The PDK used here is ASAP7 with modified .lib files: the timing, capacitance and power values were changed, while the .lef, .gds and wire RC files are unchanged. All results below are for the modified .lib, and differ from what the original PDK gives.

==> src/rtl/string_conv_pkg.sv <==
// Shared types and ASCII constants for the string-to-integer converter.
// Radix encoding matches the radix_sel port so it can be cast directly.
package string_conv_pkg;

    typedef enum logic [1:0] {
        RADIX_DEC = 2'd0,
        RADIX_HEX = 2'd1,
        RADIX_OCT = 2'd2,
        RADIX_BIN = 2'd3
    } radix_e;

    typedef enum logic [1:0] {
        IDLE  = 2'd0,
        ACCUM = 2'd1,
        SKIP  = 2'd2,
        DONE  = 2'd3
    } state_e;

    localparam logic [7:0] ASCII_0          = 8'h30;
    localparam logic [7:0] ASCII_9          = 8'h39;
    localparam logic [7:0] ASCII_LOWER_A    = 8'h61;
    localparam logic [7:0] ASCII_LOWER_F    = 8'h66;
    localparam logic [7:0] ASCII_UPPER_A    = 8'h41;
    localparam logic [7:0] ASCII_UPPER_F    = 8'h46;
    localparam logic [7:0] ASCII_UNDERSCORE = 8'h5F;
    localparam logic [7:0] ASCII_MINUS      = 8'h2D;
    localparam logic [7:0] ASCII_PLUS       = 8'h2B;

    localparam logic [5:0] NDIG_MAX = 6'd63;

endpackage

==> src/rtl/char_digit_decode.sv <==
// Combinational classifier: turns one ASCII character into a digit value
// and tells whether it is a legal digit for the selected radix.
module char_digit_decode
    import string_conv_pkg::*;
(
    input  logic [7:0] char_i,
    input  radix_e     radix_i,
    output logic       is_digit,
    output logic [3:0] digit,
    output logic       is_underscore
);

    logic is_num;
    logic is_lower_hex;
    logic is_upper_hex;

    always_comb begin
        is_num        = (char_i >= ASCII_0) && (char_i <= ASCII_9);
        is_lower_hex  = (char_i >= ASCII_LOWER_A) && (char_i <= ASCII_LOWER_F);
        is_upper_hex  = (char_i >= ASCII_UPPER_A) && (char_i <= ASCII_UPPER_F);
        is_underscore = (char_i == ASCII_UNDERSCORE);
        is_digit      = 1'b0;
        digit         = 4'd0;

        // Letters 'a'/'A' have low nibble 1, so adding 9 yields 10..15.
        if (is_num) begin
            digit = char_i[3:0];
        end else if (is_lower_hex || is_upper_hex) begin
            digit = char_i[3:0] + 4'd9;
        end

        case (radix_i)
            RADIX_DEC: is_digit = is_num;
            RADIX_HEX: is_digit = is_num || is_lower_hex || is_upper_hex;
            RADIX_OCT: is_digit = is_num && !char_i[3];
            RADIX_BIN: is_digit = is_num && (char_i[3:1] == 3'b000);
            default:   is_digit = 1'b0;
        endcase
    end

endmodule

==> src/rtl/string_atoi_parser.sv <==
// Streaming ASCII-to-integer converter for decimal, hex, octal and binary
// strings, with digit count, sticky overflow and optional decimal sign.
module string_atoi_parser
    import string_conv_pkg::*;
#(
    parameter int WIDTH = 32
) (
    input  logic             clk,
    input  logic             rst_n,
    input  logic             start,
    input  logic [1:0]       radix_sel,
    input  logic             char_valid,
    input  logic [7:0]       char_data,
    input  logic             char_last,
    output logic             char_ready,
    output logic             result_valid,
    input  logic             result_ready,
    output logic [WIDTH-1:0] result,
    output logic [5:0]       result_ndig,
    output logic             result_ovf
);

    state_e           state_q, state_d;
    radix_e           radix_q, radix_d;
    logic [WIDTH-1:0] acc_q, acc_d;
    logic [5:0]       ndig_q, ndig_d;
    logic             ovf_q, ovf_d;
    logic             neg_q, neg_d;
    logic             first_q, first_d;

    logic             is_digit;
    logic [3:0]       digit;
    logic             is_underscore;
    logic             accept;
    logic [WIDTH+3:0] acc_ext;
    logic [WIDTH+3:0] prod_ext;
    logic [WIDTH+3:0] sum_ext;

    char_digit_decode u_decode (
        .char_i        (char_data),
        .radix_i       (radix_q),
        .is_digit      (is_digit),
        .digit         (digit),
        .is_underscore (is_underscore)
    );

    // Four guard bits hold the full acc*16+15, so any nonzero guard bit
    // means the untruncated value did not fit in WIDTH bits.
    always_comb begin
        acc_ext  = {4'b0000, acc_q};
        prod_ext = '0;
        case (radix_q)
            RADIX_DEC: prod_ext = (acc_ext << 3) + (acc_ext << 1);
            RADIX_HEX: prod_ext = acc_ext << 4;
            RADIX_OCT: prod_ext = acc_ext << 3;
            RADIX_BIN: prod_ext = acc_ext << 1;
            default:   prod_ext = '0;
        endcase
        sum_ext = prod_ext + {{WIDTH{1'b0}}, digit};
    end

    assign char_ready = (state_q == ACCUM) || (state_q == SKIP);
    assign accept     = char_valid && char_ready;

    always_comb begin
        state_d = state_q;
        radix_d = radix_q;
        acc_d   = acc_q;
        ndig_d  = ndig_q;
        ovf_d   = ovf_q;
        neg_d   = neg_q;
        first_d = first_q;

        case (state_q)
            IDLE: begin
                if (start) begin
                    radix_d = radix_e'(radix_sel);
                    acc_d   = '0;
                    ndig_d  = '0;
                    ovf_d   = 1'b0;
                    neg_d   = 1'b0;
                    first_d = 1'b1;
                    state_d = ACCUM;
                end
            end
            ACCUM: begin
                if (accept) begin
                    first_d = 1'b0;
                    if (is_digit) begin
                        acc_d = sum_ext[WIDTH-1:0];
                        ovf_d = ovf_q | (|sum_ext[WIDTH+3:WIDTH]);
                        if (ndig_q != NDIG_MAX) begin
                            ndig_d = ndig_q + 6'd1;
                        end
                        if (char_last) state_d = DONE;
                    end else if (is_underscore) begin
                        if (char_last) state_d = DONE;
                    end else if ((radix_q == RADIX_DEC) && first_q &&
                                 ((char_data == ASCII_MINUS) || (char_data == ASCII_PLUS))) begin
                        // A leading sign only matters for decimal; '+' is a no-op.
                        if (char_data == ASCII_MINUS) neg_d = 1'b1;
                        if (char_last) state_d = DONE;
                    end else begin
                        state_d = char_last ? DONE : SKIP;
                    end
                end
            end
            SKIP: begin
                if (accept && char_last) state_d = DONE;
            end
            DONE: begin
                if (result_ready) state_d = IDLE;
            end
            default: state_d = IDLE;
        endcase
    end

    always_ff @(posedge clk or negedge rst_n) begin
        if (!rst_n) begin
            state_q <= IDLE;
            radix_q <= RADIX_DEC;
            acc_q   <= '0;
            ndig_q  <= '0;
            ovf_q   <= 1'b0;
            neg_q   <= 1'b0;
            first_q <= 1'b0;
        end else begin
            state_q <= state_d;
            radix_q <= radix_d;
            acc_q   <= acc_d;
            ndig_q  <= ndig_d;
            ovf_q   <= ovf_d;
            neg_q   <= neg_d;
            first_q <= first_d;
        end
    end

    assign result_valid = (state_q == DONE);
    assign result       = neg_q ? (-acc_q) : acc_q;
    assign result_ndig  = ndig_q;
    assign result_ovf   = ovf_q;

endmodule

==> config.mk <==
export PLATFORM = asap7
export DESIGN_NAME = string_atoi_parser
export DESIGN_NICKNAME = d
export VERILOG_FILES = /design/src/rtl/string_conv_pkg.sv /design/src/rtl/char_digit_decode.sv /design/src/rtl/string_atoi_parser.sv
export SDC_FILE = /design/constraint.sdc
export NUM_CORES = 1
export LEC_CHECK = 0
export BUFFER_PORTS_ARGS = -buffer_cell BUFx2_ASAP7_75t_R
export CAP_MARGIN = 5
export CORE_ASPECT_RATIO = 1.4
export CORE_MARGIN = 1.5
export CORE_UTILIZATION = 45
export CORNER = TC
export DETAILED_ROUTE_END_ITERATION = 8
export GPL_TIMING_DRIVEN = 0
export PLACE_DENSITY = 0.66
export SLEW_MARGIN = 10
export SYNTH_ARGS = -nofsm -noshare
export SYNTH_HDL_FRONTEND = slang
export SYNTH_SLANG_ARGS = --single-unit
export TC_NLDM_LIB_FILES = /design/modified/asap7sc7p5t_AO_RVT_TT_nldm_211120.lib /design/modified/asap7sc7p5t_INVBUF_RVT_TT_nldm_220122.lib /design/modified/asap7sc7p5t_OA_RVT_TT_nldm_211120.lib /design/modified/asap7sc7p5t_SIMPLE_RVT_TT_nldm_211120.lib /design/modified/asap7sc7p5t_SEQ_RVT_TT_nldm_220123.lib
==> constraint.sdc <==
# times in ps, capacitances in fF
create_clock -name clk -period 720 [get_ports clk]
set_input_delay 0 -clock clk [delete_from_list [all_inputs] [get_ports clk]]
set_output_delay 0 -clock clk [all_outputs]
set_load 5 [all_outputs]
==> asap7_excerpts/config.mk <==
# From asap7/config.mk (excerpt)
# The design's config.mk overrides what is set with ?=.
export DONT_USE_CELLS          = *x1p*_ASAP7* *xp*_ASAP7*
export DONT_USE_CELLS          += SDF* ICG*
export MIN_ROUTING_LAYER       ?= M2
export MIN_CLK_ROUTING_LAYER   ?= M4
export MAX_ROUTING_LAYER       ?= M7
==> asap7_excerpts/tech.lef <==
# From asap7/lef/asap7_tech_1x_201209.lef (excerpt)
LAYER M2
  TYPE ROUTING ;
  DIRECTION HORIZONTAL ;
  WIDTH 0.018 ;
  PITCH 0.045 0.036 ;
END M2
LAYER M3
  TYPE ROUTING ;
  DIRECTION VERTICAL ;
  PITCH 0.036 ;
  WIDTH 0.018 ;
END M3
LAYER M4
  TYPE ROUTING ;
  DIRECTION HORIZONTAL ;
  PITCH 0.048 ;
  WIDTH 0.024 ;
END M4
LAYER M5
  TYPE ROUTING ;
  DIRECTION VERTICAL ;
  PITCH 0.048 ;
  WIDTH 0.024 ;
END M5
LAYER M6
  TYPE ROUTING ;
  DIRECTION HORIZONTAL ;
  PITCH 0.064 ;
  WIDTH 0.032 ;
END M6
LAYER M7
  TYPE ROUTING ;
  DIRECTION VERTICAL ;
  PITCH 0.064 ;
  WIDTH 0.032 ;
  TYPE ROUTING ;
  DIRECTION VERTICAL ;
END M7
# From asap7/lef/asap7sc7p5t_28_R_1x_220121a.lef (excerpt)
SITE asap7sc7p5t
  CLASS CORE ;
  SIZE 0.054 BY 0.270 ;
END asap7sc7p5t
==> asap7_excerpts/setRC.tcl <==
# From asap7/setRC.tcl (excerpt)
# Resistance in kohm and capacitance in fF, per um of wire. Final timing uses extracted values instead.
set_layer_rc -layer M2 -resistance 4.62311E-02 -capacitance 1.84542E-01
set_layer_rc -layer M3 -resistance 3.63251E-02 -capacitance 1.53955E-01
set_layer_rc -layer M4 -resistance 2.03083E-02 -capacitance 1.89434E-01
set_layer_rc -layer M5 -resistance 1.93005E-02 -capacitance 1.71593E-01
set_layer_rc -layer M6 -resistance 1.18619E-02 -capacitance 1.76146E-01
set_layer_rc -layer M7 -resistance 1.25311E-02 -capacitance 1.47030E-01
set_wire_rc -signal -resistance 3.23151E-02 -capacitance 1.73323E-01
set_wire_rc -clock -resistance 5.13971E-02 -capacitance 1.44549E-01
==> asap7_excerpts/modified/cells.lib <==
/* modified .lib: these are not the original PDK's values */
/* Excerpt of the modified library that the flow read. It holds, for a selection of cell families,
   the type with the most instances after synthesis of run 1. It also covers part of the worst setup
   path after synthesis of run 1. Delay tables are given for some arcs of that path, cut to the rows
   and columns near its slews and loads. Where several tables fit an arc's edges, the slowest sets
   its delay; tables that set no delay on this path are left out. The other tables are samples, cut
   to their first index points. All files have the units and conditions of the first. Everything
   else is left out. */
/* /design/modified/asap7sc7p5t_AO_RVT_TT_nldm_211120.lib (modified) */
library (asap7sc7p5t_AO_RVT_TT_nldm_211120) {
  delay_model : table_lookup;
  capacitive_load_unit (1,ff);
  leakage_power_unit : "1pW";
  time_unit : "1ps";
  voltage_unit : "1V";
  input_threshold_pct_fall : 50;
  input_threshold_pct_rise : 50;
  nom_voltage : 0.7;
  output_threshold_pct_fall : 50;
  output_threshold_pct_rise : 50;
  slew_lower_threshold_pct_fall : 10;
  slew_lower_threshold_pct_rise : 10;
  slew_upper_threshold_pct_fall : 90;
  slew_upper_threshold_pct_rise : 90;
  lu_table_template (delay_template_7x7_x1) {
    variable_1 : input_net_transition;
    variable_2 : total_output_net_capacitance;
  }
  power_lut_template (power_template_7x7_x1) {
    variable_1 : input_transition_time;
    variable_2 : total_output_net_capacitance;
  }
  cell (AO21x1_ASAP7_75t_R) {
    area : 0.08748;
    leakage_power () {
      value : 143.173;
    }
    pin (Y) {
      direction : output;
      function : "(A1 * A2) + (B)";
      max_capacitance : 46.08;
      internal_power () {
        related_pin : "B";
        when : "(!A1 * !A2)";
        rise_power (power_template_7x7_x1) {
          index_1 ("5, 10, 20");
          index_2 ("0.72, 1.44, 2.88");
          values ( \
            "0.139479, 0.145074, 0.149654", \
            "0.133739, 0.139017, 0.143766", \
            "0.128114, 0.132562, 0.138555" \
          );
        }
      }
    }
    pin (A1) {
      direction : input;
      capacitance : 0.656109;
      rise_capacitance : 0.656109;
      fall_capacitance : 0.646025;
    }
    pin (A2) {
      direction : input;
      capacitance : 0.672624;
      rise_capacitance : 0.672624;
      fall_capacitance : 0.67214;
    }
    pin (B) {
      direction : input;
      capacitance : 0.67347;
      rise_capacitance : 0.666122;
      fall_capacitance : 0.67347;
    }
  }
  cell (AO222x2_ASAP7_75t_R) {
    area : 0.17496;
    pin (Y) {
      direction : output;
      function : "(A1 * A2) + (B1 * B2) + (C1 * C2)";
      max_capacitance : 92.16;
      timing () {
        related_pin : "B2";
        timing_sense : positive_unate;
        timing_type : combinational;
        when : "(A1 * !A2 * B1 * C1 * !C2)";
        cell_rise (delay_template_7x7_x1) {
          index_1 ("5, 10");
          index_2 ("1.44, 2.88");
          values ( \
            "36.5554, 42.5025", \
            "38.3158, 44.2601" \
          );
        }
      }
    }
    pin (A1) {
      direction : input;
      capacitance : 0.646592;
      rise_capacitance : 0.6381;
      fall_capacitance : 0.646592;
    }
    pin (A2) {
      direction : input;
      capacitance : 0.607306;
      rise_capacitance : 0.607299;
      fall_capacitance : 0.607306;
    }
    pin (B1) {
      direction : input;
      capacitance : 0.64239;
      rise_capacitance : 0.63456;
      fall_capacitance : 0.64239;
    }
    pin (B2) {
      direction : input;
      capacitance : 0.588874;
      rise_capacitance : 0.588874;
      fall_capacitance : 0.587387;
    }
    pin (C1) {
      direction : input;
      capacitance : 0.69519;
      rise_capacitance : 0.69519;
      fall_capacitance : 0.694128;
    }
    pin (C2) {
      direction : input;
      capacitance : 0.644029;
      rise_capacitance : 0.644029;
      fall_capacitance : 0.635543;
    }
  }
}
/* /design/modified/asap7sc7p5t_INVBUF_RVT_TT_nldm_220122.lib (modified) */
library (asap7sc7p5t_INVBUF_RVT_TT_nldm_211120) {
  lu_table_template (delay_template_7x7_x1) {
    variable_1 : input_net_transition;
    variable_2 : total_output_net_capacitance;
  }
  cell (BUFx2_ASAP7_75t_R) {
    area : 0.0729;
    leakage_power () {
      value : 294.68;
    }
    pin (Y) {
      direction : output;
      function : "A";
      max_capacitance : 92.16;
    }
    pin (A) {
      direction : input;
      capacitance : 0.662506;
      rise_capacitance : 0.662506;
      fall_capacitance : 0.662445;
    }
  }
  cell (BUFx6f_ASAP7_75t_R) {
    area : 0.1458;
    pin (Y) {
      direction : output;
      function : "A";
      max_capacitance : 184.32;
      timing () {
        related_pin : "A";
        timing_sense : positive_unate;
        timing_type : combinational;
        cell_fall (delay_template_7x7_x1) {
          index_1 ("5, 10, 20");
          index_2 ("2.88, 5.76");
          values ( \
            "25.2107, 28.7858", \
            "28.1204, 31.6986", \
            "33.804, 37.3315" \
          );
        }
      }
    }
    pin (A) {
      direction : input;
      capacitance : 1.49156;
      rise_capacitance : 1.4901;
      fall_capacitance : 1.49156;
    }
  }
  cell (INVx1_ASAP7_75t_R) {
    area : 0.04374;
    leakage_power () {
      value : 71.1107;
    }
    pin (Y) {
      direction : output;
      function : "!A";
      max_capacitance : 46.08;
      timing () {
        related_pin : "A";
        timing_sense : negative_unate;
        timing_type : combinational;
        cell_rise (delay_template_7x7_x1) {
          index_1 ("5, 10, 20");
          index_2 ("0.72, 1.44, 2.88");
          values ( \
            "11.2587, 16.0412, 25.3881", \
            "14.18, 18.9339, 28.22", \
            "18.8969, 24.8878, 34.4983" \
          );
        }
      }
    }
    pin (A) {
      direction : input;
      capacitance : 0.675722;
      rise_capacitance : 0.675722;
      fall_capacitance : 0.675415;
    }
  }
}
/* /design/modified/asap7sc7p5t_OA_RVT_TT_nldm_211120.lib (modified) */
library (asap7sc7p5t_OA_RVT_TT_nldm_211120) {
  lu_table_template (delay_template_7x7_x1) {
    variable_1 : input_net_transition;
    variable_2 : total_output_net_capacitance;
  }
  cell (OA211x2_ASAP7_75t_R) {
    area : 0.11664;
    leakage_power () {
      value : 283.618;
    }
    pin (Y) {
      direction : output;
      function : "(A1 * B * C) + (A2 * B * C)";
      max_capacitance : 92.16;
      timing () {
        related_pin : "A1";
        timing_sense : positive_unate;
        timing_type : combinational;
        cell_fall (delay_template_7x7_x1) {
          index_1 ("40, 80");
          index_2 ("1.44, 2.88, 5.76");
          values ( \
            "50.6695, 55.5853, 63.5569", \
            "60.9796, 66.1758, 74.4007" \
          );
        }
      }
    }
    pin (A1) {
      direction : input;
      capacitance : 0.419759;
      rise_capacitance : 0.415486;
      fall_capacitance : 0.419759;
    }
    pin (A2) {
      direction : input;
      capacitance : 0.444541;
      rise_capacitance : 0.44432;
      fall_capacitance : 0.444541;
    }
    pin (B) {
      direction : input;
      capacitance : 0.338678;
      rise_capacitance : 0.338678;
      fall_capacitance : 0.333292;
    }
    pin (C) {
      direction : input;
      capacitance : 0.34783;
      rise_capacitance : 0.34783;
      fall_capacitance : 0.340436;
    }
  }
}
/* /design/modified/asap7sc7p5t_SIMPLE_RVT_TT_nldm_211120.lib (modified) */
library (asap7sc7p5t_SIMPLE_RVT_TT_nldm_211120) {
  lu_table_template (delay_template_7x7_x1) {
    variable_1 : input_net_transition;
    variable_2 : total_output_net_capacitance;
  }
  power_lut_template (power_template_7x7_x1) {
    variable_1 : input_transition_time;
    variable_2 : total_output_net_capacitance;
  }
  cell (AND3x1_ASAP7_75t_R) {
    area : 0.08748;
    leakage_power () {
      value : 156.178;
    }
    pin (Y) {
      direction : output;
      function : "(A * B * C)";
      max_capacitance : 46.08;
    }
    pin (A) {
      direction : input;
      capacitance : 0.518984;
      rise_capacitance : 0.51841;
      fall_capacitance : 0.518984;
    }
    pin (B) {
      direction : input;
      capacitance : 0.486653;
      rise_capacitance : 0.486653;
      fall_capacitance : 0.476169;
    }
    pin (C) {
      direction : input;
      capacitance : 0.486015;
      rise_capacitance : 0.486015;
      fall_capacitance : 0.474564;
    }
  }
  cell (AND5x2_ASAP7_75t_R) {
    area : 0.2916;
    pin (Y) {
      direction : output;
      function : "(A * B * C * D * E)";
      max_capacitance : 368.64;
      timing () {
        related_pin : "A";
        timing_sense : positive_unate;
        timing_type : combinational;
        cell_rise (delay_template_7x7_x1) {
          index_1 ("10, 20, 40, 80");
          index_2 ("5.76, 11.52, 23.04");
          values ( \
            "47.7563, 62.7168, 89.8017", \
            "50.652, 65.6101, 92.6958", \
            "56.594, 71.5529, 98.6743", \
            "64.7757, 80.1609, 107.485" \
          );
        }
      }
    }
    pin (A) {
      direction : input;
      capacitance : 0.877725;
      rise_capacitance : 0.872573;
      fall_capacitance : 0.877725;
    }
    pin (B) {
      direction : input;
      capacitance : 0.835094;
      rise_capacitance : 0.835094;
      fall_capacitance : 0.805051;
    }
    pin (C) {
      direction : input;
      capacitance : 0.86048;
      rise_capacitance : 0.86048;
      fall_capacitance : 0.829858;
    }
    pin (D) {
      direction : input;
      capacitance : 0.833904;
      rise_capacitance : 0.833904;
      fall_capacitance : 0.797878;
    }
    pin (E) {
      direction : input;
      capacitance : 0.822742;
      rise_capacitance : 0.822742;
      fall_capacitance : 0.788126;
    }
  }
  cell (FAx1_ASAP7_75t_R) {
    area : 0.20412;
    pin (CON) {
      direction : output;
      function : "(!A * !B) + (!A * !CI) + (!B * !CI)";
      max_capacitance : 46.08;
      timing () {
        related_pin : "CI";
        timing_sense : negative_unate;
        timing_type : combinational;
        when : "(!A * B)";
        cell_rise (delay_template_7x7_x1) {
          index_1 ("5, 10, 20, 40");
          index_2 ("1.44, 2.88");
          values ( \
            "26.0639, 38.2845", \
            "27.689, 39.9197", \
            "31.0116, 43.2255", \
            "38.0748, 50.2945" \
          );
        }
      }
    }
    pin (SN) {
      direction : output;
      function : "(A * B * !CI) + (A * !B * CI) + (!A * B * CI) + (!A * !B * !CI)";
      max_capacitance : 46.08;
    }
    pin (A) {
      direction : input;
      capacitance : 1.97312;
      rise_capacitance : 1.96915;
      fall_capacitance : 1.97312;
    }
    pin (B) {
      direction : input;
      capacitance : 2.15645;
      rise_capacitance : 2.15553;
      fall_capacitance : 2.15645;
    }
    pin (CI) {
      direction : input;
      capacitance : 1.61402;
      rise_capacitance : 1.61168;
      fall_capacitance : 1.61402;
    }
  }
  cell (MAJx2_ASAP7_75t_R) {
    area : 0.13122;
    leakage_power () {
      value : 265.465;
    }
    pin (Y) {
      direction : output;
      function : "(A * B) + (A * C) + (B * C)";
      max_capacitance : 92.16;
    }
    pin (A) {
      direction : input;
      capacitance : 0.645427;
      rise_capacitance : 0.645034;
      fall_capacitance : 0.645427;
    }
    pin (B) {
      direction : input;
      capacitance : 1.21793;
      rise_capacitance : 1.20827;
      fall_capacitance : 1.21793;
    }
    pin (C) {
      direction : input;
      capacitance : 1.03573;
      rise_capacitance : 1.03573;
      fall_capacitance : 1.03483;
    }
  }
  cell (NAND2x1_ASAP7_75t_R) {
    area : 0.08748;
    leakage_power () {
      value : 166.049;
    }
    pin (Y) {
      direction : output;
      function : "(!A) + (!B)";
      max_capacitance : 46.08;
      timing () {
        related_pin : "A";
        timing_sense : negative_unate;
        timing_type : combinational;
        cell_rise (delay_template_7x7_x1) {
          index_1 ("5, 10, 20");
          index_2 ("0.72, 1.44");
          values ( \
            "9.44316, 12.1406", \
            "11.0042, 13.7901", \
            "14.3331, 17.0666" \
          );
        }
      }
    }
    pin (A) {
      direction : input;
      capacitance : 0.871361;
      rise_capacitance : 0.871361;
      fall_capacitance : 0.839494;
    }
    pin (B) {
      direction : input;
      capacitance : 0.871491;
      rise_capacitance : 0.870182;
      fall_capacitance : 0.871491;
    }
  }
  cell (NOR2x1_ASAP7_75t_R) {
    area : 0.08748;
    leakage_power () {
      value : 148.534;
    }
    pin (Y) {
      direction : output;
      function : "(!A * !B)";
      max_capacitance : 46.08;
      timing () {
        related_pin : "A";
        timing_sense : negative_unate;
        timing_type : combinational;
        cell_rise (delay_template_7x7_x1) {
          index_1 ("5, 10");
          index_2 ("0.72, 1.44, 2.88");
          values ( \
            "9.49606, 12.3667, 18.0219", \
            "11.0345, 13.9278, 19.6124" \
          );
        }
      }
    }
    pin (A) {
      direction : input;
      capacitance : 1.31178;
      rise_capacitance : 1.2625;
      fall_capacitance : 1.31178;
    }
    pin (B) {
      direction : input;
      capacitance : 1.33251;
      rise_capacitance : 1.33251;
      fall_capacitance : 1.32927;
    }
  }
  cell (OR2x2_ASAP7_75t_R) {
    area : 0.08748;
    pin (Y) {
      direction : output;
      function : "(A) + (B)";
      max_capacitance : 92.16;
      timing () {
        related_pin : "A";
        timing_sense : positive_unate;
        timing_type : combinational;
        cell_fall (delay_template_7x7_x1) {
          index_1 ("40, 80, 160");
          index_2 ("1.44, 2.88, 5.76");
          values ( \
            "28.7252, 31.8343, 37.0083", \
            "34.8548, 38.1477, 43.474", \
            "43.2436, 46.7858, 52.43" \
          );
        }
      }
    }
    pin (A) {
      direction : input;
      capacitance : 0.567523;
      rise_capacitance : 0.554913;
      fall_capacitance : 0.567523;
    }
    pin (B) {
      direction : input;
      capacitance : 0.583256;
      rise_capacitance : 0.583256;
      fall_capacitance : 0.581906;
    }
  }
  cell (OR3x1_ASAP7_75t_R) {
    area : 0.08748;
    leakage_power () {
      value : 187.694;
    }
    pin (Y) {
      direction : output;
      function : "(A) + (B) + (C)";
      max_capacitance : 46.08;
      internal_power () {
        related_pin : "C";
        rise_power (power_template_7x7_x1) {
          index_1 ("5, 10");
          index_2 ("0.72, 1.44");
          values ( \
            "0.102394, 0.106678", \
            "0.098619, 0.102823" \
          );
        }
      }
    }
    pin (A) {
      direction : input;
      capacitance : 0.66249;
      rise_capacitance : 0.66249;
      fall_capacitance : 0.660141;
    }
    pin (B) {
      direction : input;
      capacitance : 0.619429;
      rise_capacitance : 0.606752;
      fall_capacitance : 0.619429;
    }
    pin (C) {
      direction : input;
      capacitance : 0.61975;
      rise_capacitance : 0.60589;
      fall_capacitance : 0.61975;
    }
  }
  cell (TIEHIx1_ASAP7_75t_R) {
    area : 0.04374;
    leakage_power () {
      value : 0.94698;
    }
    pin (H) {
      direction : output;
      function : "1";
    }
  }
  cell (XNOR2x2_ASAP7_75t_R) {
    area : 0.16038;
    leakage_power () {
      value : 480.17;
    }
    pin (Y) {
      direction : output;
      function : "(A * B) + (!A * !B)";
      max_capacitance : 92.16;
    }
    pin (A) {
      direction : input;
      capacitance : 0.894843;
      rise_capacitance : 0.890922;
      fall_capacitance : 0.894843;
    }
    pin (B) {
      direction : input;
      capacitance : 0.86512;
      rise_capacitance : 0.86512;
      fall_capacitance : 0.768908;
    }
  }
  cell (XOR2x2_ASAP7_75t_R) {
    area : 0.16038;
    pin (Y) {
      direction : output;
      function : "(A * !B) + (!A * B)";
      max_capacitance : 92.16;
      timing () {
        related_pin : "B";
        timing_sense : negative_unate;
        timing_type : combinational;
        when : "A";
        cell_rise (delay_template_7x7_x1) {
          index_1 ("10, 20, 40");
          index_2 ("1.44, 2.88, 5.76");
          values ( \
            "29.4764, 32.7363, 38.3176", \
            "32.4559, 35.7154, 41.3133", \
            "37.5095, 40.8256, 46.4199" \
          );
        }
      }
    }
    pin (A) {
      direction : input;
      capacitance : 0.84717;
      rise_capacitance : 0.772015;
      fall_capacitance : 0.84717;
    }
    pin (B) {
      direction : input;
      capacitance : 0.894269;
      rise_capacitance : 0.894269;
      fall_capacitance : 0.88719;
    }
  }
}
/* /design/modified/asap7sc7p5t_SEQ_RVT_TT_nldm_220123.lib (modified) */
library (asap7sc7p5t_SEQ_RVT_TT_nldm_220123) {
  lu_table_template (delay_template_7x7) {
    variable_1 : input_net_transition;
    variable_2 : total_output_net_capacitance;
  }
  power_lut_template (passive_power_template_7x1) {
    variable_1 : input_transition_time;
  }
  cell (DFFASRHQNx1_ASAP7_75t_R) {
    area : 0.37908;
    leakage_power () {
      value : 401.091;
    }
    pin (QN) {
      direction : output;
      function : "IQN";
      max_capacitance : 46.08;
      timing () {
        related_pin : "CLK";
        timing_sense : non_unate;
        timing_type : rising_edge;
        cell_fall (delay_template_7x7) {
          index_1 ("5, 10, 20");
          index_2 ("0.72, 1.44");
          values ( \
            "72.7197, 80.8049", \
            "75.0986, 83.2025", \
            "79.7654, 87.8715" \
          );
        }
      }
    }
    pin (CLK) {
      direction : input;
      capacitance : 0.536963;
      rise_capacitance : 0.536963;
      fall_capacitance : 0.534871;
      internal_power () {
        when : "(!D * !RESETN * !SETN * !QN)";
        rise_power (passive_power_template_7x1) {
          index_1 ("5, 10, 20");
          values ( \
            "0.309736, 0.306365, 0.300704" \
          );
        }
      }
    }
    pin (D) {
      direction : input;
      capacitance : 0.651548;
      rise_capacitance : 0.651548;
      fall_capacitance : 0.648156;
    }
    pin (RESETN) {
      direction : input;
      capacitance : 0.858156;
      rise_capacitance : 0.858156;
      fall_capacitance : 0.855296;
    }
    pin (SETN) {
      direction : input;
      capacitance : 1.25216;
      rise_capacitance : 1.2496;
      fall_capacitance : 1.25216;
    }
    ff (IQN,IQNN) {
      clear : "!SETN";
      clocked_on : "CLK";
      next_state : "!D";
      preset : "!RESETN";
    }
  }
}
The following results are with the modified .lib, not the original.
## The excerpt's cells in the synthesized netlist of run 1

Instances and area:

| cell | count | area of all instances (sq um) |
|---|---|---|
| AO21x1 | 137 | 11.985 |
| OR3x1 | 93 | 8.136 |
| BUFx2 | 76 | 5.540 |
| AND3x1 | 74 | 6.474 |
| INVx1 | 69 | 3.018 |
| NAND2x1 | 57 | 4.986 |
| XNOR2x2 | 49 | 7.859 |
| DFFASRHQNx1 | 45 | 17.059 |
| NOR2x1 | 45 | 3.937 |
| XOR2x2 | 31 | 4.972 |
| OA211x2 | 29 | 3.383 |
| OR2x2 | 23 | 2.012 |
| MAJx2 | 9 | 1.181 |
| AO222x2 | 6 | 1.050 |
| BUFx6f | 4 | 0.583 |
| AND5x2 | 3 | 0.875 |
| FAx1 | 2 | 0.408 |
| TIEHIx1 | 1 | 0.044 |
| other types (30) | 306 | 37.777 |
| total | 1059 | 121.276 |

## Worst setup path after synthesis of run 1, arc by arc

No wires, ideal clock.

| launch | value |
|---|---|
| path kind | reg-to-reg |
| launch clock arrival | 0.0 ps |

Arc by arc:

| cell | timing arc | transitions | input transition (ps) | fanout | output load (fF) | cell delay (ps) |
|---|---|---|---|---|---|---|
| DFFASRHQNx1 | CLK->QN | rise->fall | 0.0 | 1 | 0.66 | 69.7 |
| BUFx2 | A->Y | fall->fall | 28.7 | 10 | 6.76 | 58.3 |
| OR2x2 | A->Y | fall->fall | 43.2 | 1 | 1.61 | 29.6 |
| FAx1 | CI->CON | fall->rise | 11.3 | 3 | 2.57 | 37.7 |
| AO21x1 | B->Y | rise->rise | 76.6 | 1 | 1.22 | 43.5 |
| AO31x2 | A2->Y | rise->rise | 24.1 | 6 | 5.89 | 51.7 |
| AOI21x1 | A1->Y | rise->fall | 46.1 | 7 | 5.67 | 51.6 |
| OA211x2 | A1->Y | fall->fall | 66.7 | 1 | 1.49 | 57.7 |
| BUFx6f | A->Y | fall->fall | 19.9 | 5 | 3.54 | 34.5 |
| XOR2x2 | B->Y | fall->rise | 14.1 | 1 | 0.59 | 28.8 |
| AO222x2 | B2->Y | rise->rise | 7.9 | 3 | 1.95 | 39.7 |
| AND5x2 | A->Y | rise->rise | 25.3 | 3 | 2.18 | 42.9 |
| AND5x2 | E->Y | rise->rise | 23.5 | 5 | 4.73 | 58.0 |
| AO21x1 | A1->Y | rise->rise | 35.2 | 1 | 0.49 | 31.0 |
| AO32x1 | A2->Y | rise->rise | 14.0 | 1 | 0.65 | 35.4 |

| at the end point | value |
|---|---|
| arrival | 670.1 ps |
| required time | 681.0 ps |
| path slack | 11.0 ps |

The following results are with the modified .lib, not the original.
==> results of run 1 <==
[timing repair]
item                                    4_1_cts  5_1_grt
pin swaps                                    15       22
endpoints found under the setup margin       35       14
setup buffers                                25       17
gates resized for setup                      36       14
hold endpoints to repair                     51        0
hold buffers                                 33        0
[synth_stat cells (29+ instances only)]
| cell type | instances |
|---|---|
| AO21x1 | 137 |
| OR3x1 | 93 |
| BUFx2 | 76 |
| AND3x1 | 74 |
| INVx1 | 69 |
| NAND2x1 | 57 |
| XNOR2x2 | 49 |
| DFFASRHQNx1 | 45 |
| NOR2x1 | 45 |
| AND2x2 | 39 |
| AO32x1 | 33 |
| XOR2x2 | 31 |
| OA211x2 | 29 |
[per-stage QoR]
| step | instance area (um2) | cells |
|---|---|---|
| finish | 140 | 1379 |
| floorplan | 123 | 1103 |
| global placement | 131 | 1298 |
| CTS | 138 | 1364 |
| detailed placement | 132 | 1300 |
| global route | 140 | 1379 |
[logic make-up (layout without fill, tap and decap cells)]
family                   after synthesis  count (layout)
adder cells (fa/ha/maj)               11              11
other                                  1              45
AND/OR/NAND/NOR                      408             408
flip-flops                            45              45
AO/OA/AOI/OAI                        346             346
XOR/XNOR                              81              81
buffers and inverters                167             301
[state kept, by name (all words and copies together) (netlist names)]
register / count
result_ndig: 6
acc_q: 32
result_ovf: 1
neg_q: 1
first_q: 1
state_q: 2
radix_q: 2
[final cells by class]
class | instances | area, um2 | share of cell area (%)
Timing Repair Buffer | 130 | 10.8 | 7.72
Multi-Input combinational cell | 846 | 94.8 | 67.6
Sequential cell | 45 | 17.1 | 12.2
Buffer | 91 | 7.42 | 5.29
Clock inverter | 3 | 0.262 | 0.187
Inverter | 72 | 3.28 | 2.34
Tie cell | 45 | 1.97 | 1.40
Clock buffer | 5 | 0.510 | 0.364
Tap cell | 142 | 4.14 | 2.95
[critical path: cells and delay by family, from the launching register on]
kind	cells	cell delay, ps
simple gates	2	110
buf+inv	2	98
compound gates	7	308
flops	1	126
xor+xnor	1	36
[path summary, 6_finish.rpt]
path	to	cells after the start	start
min in group asynchronous	acc_q[16]$_DFFE_PN0P_	6	rst_n
worst min-delay path	acc_q[1]$_DFFE_PN0P_	7	char_data[4]
worst min register to register	first_q$_DFFE_PN0P_	1	first_q$_DFFE_PN0P_
worst max-delay path	acc_q[31]$_DFFE_PN0P_	12	acc_q[4]$_DFFE_PN0P_
worst max register to register	acc_q[31]$_DFFE_PN0P_	12	acc_q[4]$_DFFE_PN0P_
max in group asynchronous	state_q[1]$_DFFE_PN0P_	8	rst_n
[cell usage in the layout, fill, tap and decap left out, types with 6 or more instances in the layout]
cell type    instances
BUFx2              147
AND2x2              37
DFFASRHQNx1         45
AO222x2              6
NOR3x1              10
OA211x2             29
OR5x1                6
BUFx3               58
AND3x1              69
AO22x1              19
AO221x1             12
MAJx2                9
XOR2x2              31
AOI211x1             8
AO32x1              33
XNOR2x2             49
NAND3x1              8
AND5x1               8
OR2x2               23
OR3x1               93
OR4x1               21
OAI21x1             13
AND4x1              14
BUFx6f              12
AOI221x1             6
NOR2x1              45
AOI22x1             10
AO21x1             136
AOI21x1             24
AND5x2               6
TIEHIx1             45
AND3x4               6
NAND2x1             57
OA21x2              27
INVx1               65
[where the power goes]
group	total [mW]	internal, mW	switching [mW]
Clock	0.0511	0.0176	0.0336
Sequential	0.0742	0.0647	0.00952
Combinational	0.424	0.187	0.237
Total	0.550	0.270	0.280
[layer usage]
| metal | vias up | global-route usage (%) | wire length (um) |
|---|---|---|---|
| M7 | - | 0 | 2 |
| M6 | 2 | 0 | 0 |
| M5 | 2 | 3.12 | 144 |
| M4 | 114 | 1.50 | 300 |
| M3 | 797 | 26.1 | 2020 |
| M2 | 6433 | 23.9 | 1240 |
| M1 | 4198 | - | - |
==> impl_metrics.ini, run 1 <==
[status]
run_status = finished, final reports clean

[sta]
max_slew_margin_pct = 51.7
tightest_slew_ps = 155
fin_crit_ps = 710
drv_slew = 0
fin_skew_ps = 8.40
fin_crit_sh_pct = 98.6
hold_viol = 0
fmax_ghz = 1.41
worst_hold_slack_ps = 6.95
setup_viol = 0
setup_ws_ps = 10.3
setup_tns_ps = 0

[finish]
nNetsFinal = 1254
num_antenna_cells = 0
utilization_pct = 52.9
fillers = 1540
area_growth_pct = 15.6
drive_gt1_share_pct = 39.0

[drt]
via_per_inst = 8.37
ant_nets = 0
drtIter0Drc = 280
drc = 0
wl_per_cell_um = 2.69
drt-pass1-iter-count = 4
vias = 11500
drt_wl_total_um = 3710

[placement]
portBuffers = 53
dp_hpwl_um = 2790
place.gp.congestion = 0.606
dp_slack_ps = -56.1

[synthesis]
yosysTopAreaCellShare_pct = 14.1
synthCells = 1059
synth_largest_area_cell = DFFASRHQNx1
synth_xor_area_share_pct = 10.7
async_flop_share_pct = 100
synth-simple-area-share_pct = 32.0
avgSynthCellArea_um2 = 0.115
syn_area_um2 = 121
synth_flop_cell = DFFASRHQNx1
synth_comb_area_leader = compound AO/OA/AOI/OAI gates
ys_top_cells_by_area = DFFASRHQNx1 (14%), AO21x1 (9.9%), OR3x1 (6.7%)
yosysWarnings = 1
yosysSeqAreaShare_pct = 14.1
yosysUniqueCellTypes = 48
yosys.area_share.adder_pct = 1.31
synth_seq_cells = 45
synth_compound_area_share_pct = 33.0

[setup_path]
crit_required_ps = 806
critPathMaxStageDelay_ps = 126
cp-start-kind = register
cp_max_fo = 7
path_cells = BUFx6f > BUFx6f > AOI22x1 > AO31x2 > AOI21x1 > OA211x2 > XOR2x2 > AO222x2 > AND5x2 > AND5x2 > AO21x1 > AO32x1
rrSetupSlack_ps = 10
worst-endpoint-arrival_ps = 796
critical_path_class = reg2reg
critPathCaptureType = register
slowest_stage = DFFASRHQNx1

[cts]
cts_root_buffer = BUFx4
clockBufferDepth = 2
cts_sinks = 45
cts_tree = done
cts-buffers-inserted = 5
clkSlewWorstSetupHoldPaths_ps = 50
clk_latency_ps = 110
ctsHtreeMaxLevel = 2

[floorplan]
ioPinCount = 57
die_w_um = 16.9
die_h_um = 22.4
placementRows = 71
dieArea_um2 = 378
initial_core_util_pct = 45.8
core_region_area_um2 = 265

[global_routing]
grt_pass1_wl_um = 5530
grt_max_degree = 23
grt_usage_pct = 11.4
grt_overflow = 0
grt_pass1_vias = 10100

[run]
max-cap-violations = 0

[power_and_ir_drop]
power.total_mw = 0.550
leakagePower_nw = 247
ir_drop_mv = 1.51
p_per_area_nw_per_um2 = 3920

[hold_path]
hold_path.class = in2reg
Note: power is estimated with default switching activity, not from simulation.
==> run 2, diff against run 1 <==
--- a/config.mk
+++ b/config.mk
@@ -13,7 +13,7 @@
 export CORNER = TC
 export DETAILED_ROUTE_END_ITERATION = 8
 export GPL_TIMING_DRIVEN = 0
-export PLACE_DENSITY = 0.66
+export SETUP_SLACK_MARGIN = 5.0
 export SLEW_MARGIN = 10
 export SYNTH_ARGS = -nofsm -noshare
 export SYNTH_HDL_FRONTEND = slang
==> constraint.sdc (replaced) <==
# times in ps, capacitances in fF
create_clock -name clk -period 803 [get_ports clk]
set_input_delay 0 -clock clk [delete_from_list [all_inputs] [get_ports clk]]
set_output_delay 0 -clock clk [all_outputs]
set_load 5 [all_outputs]
The following results are with the modified .lib, not the original.
==> run 2 against run 1 <==
Critical endpoint unchanged. Fmax fell by 8.8%. Flip-flop and latch count did not move. Via count fell by 2.5%. Die area did not move. Clock-buffer cell count rose by 1. Power fell by 13%. Clock power fell by 5.7%. Combinational power fell by 14%.
==> impl_metrics.ini, run 2 (same netlist as run 1, synthesis figures left out) <==
[cts]
cts_tree = done
ctsHtreeMaxLevel = 2
cts-buffers-inserted = 5
clk_latency_ps = 110
cts_sinks = 45
cts_root_buffer = BUFx4
clockBufferDepth = 2
clkSlewWorstSetupHoldPaths_ps = 49

[setup_path]
crit_buf_inv = 2
cp_max_fo = 10
cp-start-kind = register
critPathMaxStageDelay_ps = 99
critPathCaptureType = register
rrSetupSlack_ps = 24
worstRegToRegCells = 14
path_cells = BUFx6f > OR2x2 > FAx1 > AO21x1 > AO31x2 > AOI21x1 > OA211x2 > BUFx6f > XOR2x2 > AO222x2 > AND5x2 > AND5x2 > AO21x1 > AO32x1
worst-endpoint-arrival_ps = 864
r2r_start = acc_q[0]$_DFFE_PN0P_
crit_cells = 14
crit_required_ps = 888
critical_path_class = reg2reg
reg2reg_to = acc_q[31]$_DFFE_PN0P_
cp_top_family = compound AO/OA/AOI/OAI gates
slowest_stage = DFFASRHQNx1

[placement]
placed_cell_area_um2 = 132
place.gp.congestion = 0.611
dp_hpwl_um = 2850
portBuffers = 53
dp.cells = 1300
dp_slack_ps = 28.8

[floorplan]
core_region_area_um2 = 265
placementRows = 71
die_w_um = 16.9
ioPinCount = 57
dieArea_um2 = 378
initial_core_util_pct = 45.8
die_h_um = 22.4

[sta]
setup_tns_ps = 0
fmax_ghz = 1.28
setup_ws_ps = 24.4
fin_skew_ps = 8.81
worst_hold_slack_ps = 6.37
hold_viol = 0
fin_crit_sh_pct = 97.0
max_slew_margin_pct = 50.2
drv_slew = 0
tightest_slew_ps = 159
setup_viol = 0
rsz0062_at_grt = no
fin_crit_ps = 779

[finish]
nNetsFinal = 1219
largest-register = acc_q
num_antenna_cells = 0
fillers = 1623
utilization_pct = 51.2
drive_gt1_share_pct = 36.4
layout_commonest_cell = BUFx2
final_area_um2 = 136
layoutNonFillerInstCount = 1343
largest_reg_flops = 32
final_cell_mix = BUFx2 (159), AO21x1 (137), OR3x1 (93)
area_growth_pct = 11.9

[drt]
wirelength_m2_um = 1340
route.m4.wl_um = 270
dr_wl_m3_um = 2000
highest_layer = M7
drtIter0Drc = 252
drt_wl_total_um = 3730
wl_per_cell_um = 2.78
drc = 0
drt-pass1-iter-count = 6
ant_nets = 0
via_per_inst = 8.38
vias = 11300

[status]
run_status = finished, final reports clean

[global_routing]
grt_pass1_wl_um = 5530
grt_overflow = 0
grt_max_degree = 18
grt_pass1_vias = 9956
grt_usage_pct = 11.5

[power_and_ir_drop]
ir_drop_mv = 1.10
p_per_area_nw_per_um2 = 3520
leakagePower_nw = 227
power.total_mw = 0.478

[run]
max-cap-violations = 0

[hold_path]
hold_path.class = in2async
## run 2: tightest hold or removal path: stages
cell and delay, ps:
BUFx2 21, BUFx2 27, BUFx2 28, BUFx3 26, BUFx2 72
## run 2: worst max path at each step
stage,from,endpoint,slack [ps]
2_1_floorplan,acc_q[0]$_DFFE_PN0P_,acc_q[31]$_DFFE_PN0P_,94
3_3_place_gp,acc_q[0]$_DFFE_PN0P_,acc_q[31]$_DFFE_PN0P_,28
3_5_place_dp,acc_q[0]$_DFFE_PN0P_,acc_q[31]$_DFFE_PN0P_,29
4_1_cts,acc_q[3]$_DFFE_PN0P_,result[31],5
5_1_grt,acc_q[9]$_DFFE_PN0P_,result[31],6
6_report,acc_q[0]$_DFFE_PN0P_,acc_q[31]$_DFFE_PN0P_,24
## run 2: report_power, final
| part | internal (mW) | switching [mW] |
|---|---|---|
| sequential | 0.0580 | 0.00808 |
| combinational | 0.155 | 0.209 |
| clock | 0.0202 | 0.0280 |
| total | 0.233 | 0.245 |
## run 2: final cells by class
cell class / instances / area (um2) / area share (%)
flip-flops and latches: 45 / 17.1 / 12.6
repair buffers: 92 / 7.04 / 5.19
clock inverters: 1 / 0.0729 / 0.0537
tie cells: 45 / 1.97 / 1.45
well taps: 142 / 4.14 / 3.05
plain buffers: 94 / 7.61 / 5.61
inverters: 72 / 3.22 / 2.37
multi-input cells: 846 / 93.9 / 69.2
clock buffers: 6 / 0.714 / 0.526
## run 2: routing by layer
| metal | track usage, % | vias up |
|---|---|---|
| M4 | 1.52 | 98 |
| M5 | 2.55 | 4 |
| M6 | 0.0826 | 4 |
| M2 | 24.6 | 6320 |
| M3 | 26.2 | 708 |
| M7 | 0.429 | - |
| M1 | - | 4127 |
## run 2: repair_timing
item | 4_1_cts | 5_1_grt
setup buffers | 4 | 0
endpoints found under the setup margin | 11 | 1
gates resized for setup | 11 | 3
hold endpoints to repair | 40 | 0
hold buffers | 33 | 0
==> run 3, diff against run 2 <==
--- a/config.mk
+++ b/config.mk
@@ -7,7 +7,7 @@
 export LEC_CHECK = 0
 export BUFFER_PORTS_ARGS = -buffer_cell BUFx2_ASAP7_75t_R
 export CAP_MARGIN = 5
-export CORE_ASPECT_RATIO = 1.4
+export CORE_ASPECT_RATIO = 1.75
 export CORE_MARGIN = 1.5
 export CORE_UTILIZATION = 45
 export CORNER = TC
The following results are with the modified .lib, not the original.
==> run 3 against run 2 <==
Global-route usage is 0.093 points higher. Power is 2.2% higher. Largest power group unchanged. Clock-buffer cell count is 1 lower. Clock skew is 3.0 ps lower. Register-to-register slack better by 5 ps. Combinational power hardly changed. Critical endpoint is now acc_q[19]$_DFFE_PN0P_. Final area hardly changed.
==> impl_metrics.ini, run 3 (same netlist as run 1, synthesis figures left out) <==
[status]
run_status = finished, final reports clean

[floorplan]
core_region_area_um2 = 264
die_h_um = 24.7
ioPinCount = 57
die_w_um = 15.4
dieArea_um2 = 381
initial_core_util_pct = 46.0
placementRows = 79

[sta]
max_slew_margin_pct = 50.8
setup_ws_ps = 29.7
worst_hold_slack_ps = 3.36
hold_viol = 0
drv_slew = 0
setup_viol = 0
fin_skew_ps = 5.80
tightest_slew_ps = 157
setup_tns_ps = 0
fmax_ghz = 1.29
rsz0062_at_grt = no
fin_crit_ps = 773
fin_crit_sh_pct = 96.3

[drt]
wl_per_cell_um = 2.84
drtIter0Drc = 365
drt_wl_total_um = 3830
ant_nets = 0
vias = 11200
via_per_inst = 8.29
drc = 0
drt-pass1-iter-count = 4

[cts]
cts_tree = done
clk_latency_ps = 91
cts-buffers-inserted = 5
clkSlewWorstSetupHoldPaths_ps = 35
cts_root_buffer = BUFx8
ctsHtreeMaxLevel = 2
clockBufferDepth = 2
cts_sinks = 45

[finish]
drive_gt1_share_pct = 35.6
fillers = 1560
final_area_um2 = 136
largest_reg_flops = 32
nNetsFinal = 1207
layout_commonest_cell = BUFx2
largest-register = acc_q
area_growth_pct = 12.0
num_antenna_cells = 0
final_cell_mix = BUFx2 (144), AO21x1 (137), OR3x1 (93)

[global_routing]
grt_usage_pct = 11.6
grt_max_degree = 22
grt_pass1_vias = 9690
grt_overflow = 0
grt_pass1_wl_um = 5600

[power_and_ir_drop]
ir_drop_mv = 1.34
p_clk_share_pct = 12.3
p_seq_share_pct = 13.6
leakagePower_nw = 226
power_frac_comb_pct = 74.1
cell_internal_pwr_mw = 0.238
p_per_area_nw_per_um2 = 3600
p_sw_mw = 0.251
switching_share_pct = 51.3

[setup_path]
crit_path_frequent_cell = BUFx2
crit_required_ps = 865
cp_max_fo = 10
slowest_stage = DFFASRHQNx1
path_cells = BUFx3 > INVx1 > BUFx2 > OA21x2 > AO21x1 > AO21x1 > NAND2x1 > AND2x2 > BUFx2 > BUFx2 > AO32x1
worst-endpoint-arrival_ps = 836
critPathCaptureType = register
critical_path_class = reg2reg
cp_top_family = buffers and inverters
critPathMaxStageDelay_ps = 106
crit_buf_inv = 5
cp-start-kind = register

[hold_path]
hold_path.class = in2reg

[placement]
dp_hpwl_um = 2990
portBuffers = 53
dp_slack_ps = 30.3
place.gp.congestion = 0.608
placed_cell_area_um2 = 132

[run]
max-cap-violations = 0
-- run 3: tightest hold or removal path: stages --
cell     delay, ps
BUFx2           21
AND3x1          27
BUFx2           48
AOI21x1         22
-- run 3: worst paths after layout --
path                                        startpoint                      to  slack [ps]  cells after the start
min in group asynchronous                        rst_n  result_ovf$_DFFE_PN0P_          17                      5
max in group asynchronous                        rst_n   acc_q[11]$_DFFE_PN0P_         656                      6
worst min register to register     first_q$_DFFE_PN0P_     first_q$_DFFE_PN0P_          81                      1
worst max register to register  radix_q[0]$_DFFE_PN0P_   acc_q[19]$_DFFE_PN0P_          30                     11
worst min-delay path                             start       neg_q$_DFFE_PN0P_           3                      4
worst max-delay path            radix_q[0]$_DFFE_PN0P_   acc_q[19]$_DFFE_PN0P_          30                     11
-- run 3: cell type report --
type,count,area (um2),area share (%)
multi-input cells,846,93.6,69.0
inverters,72,3.22,2.37
tie cells,45,1.97,1.45
flip-flops and latches,45,17.1,12.6
clock inverters,3,0.510,0.376
well taps,158,4.61,3.39
plain buffers,94,7.63,5.62
clock buffers,5,0.875,0.644
repair buffers,80,6.28,4.63
-- run 3: repair_timing --
item                       CTS  global route
setup buffers                4             2
cloned                       0             0
hold buffers                19             0
hold endpoints to repair    55             0
gates resized for setup      7             5
setup endpoints to repair    8             1
-- run 3: per-layer routing --
metal | GRT usage, % | vias up | wire length [um]
M4 | 1.06 | 102 | 240
M2 | 22.4 | 6265 | 1230
M3 | 28.1 | 707 | 2180
M6 | 0 | 2 | 0
M5 | 3.82 | 2 | 168
M7 | 0.220 | - | 8
M1 | - | 4103 | -
-- run 3: through the flow --
stage | instances | total power, mW | util [%]
floorplan | 1103 | 0.360 | -
global placement | 1314 | 0.418 | 49.9
detailed placement | 1316 | 0.420 | 50.1
CTS | 1346 | 0.485 | 51.3
global route | 1348 | 0.505 | 51.5
finish | 1348 | 0.489 | 51.5
-- run 3: power by group through the flow --
stage                     Combinational, mW  Clock, mW  Sequential [mW]
after floorplan                       0.293          0           0.0670
after global placement                0.349          0           0.0685
after detailed placement              0.351          0           0.0686
after CTS                             0.357     0.0607           0.0666
after global routing                  0.375     0.0633           0.0672
final                                 0.362     0.0602           0.0666
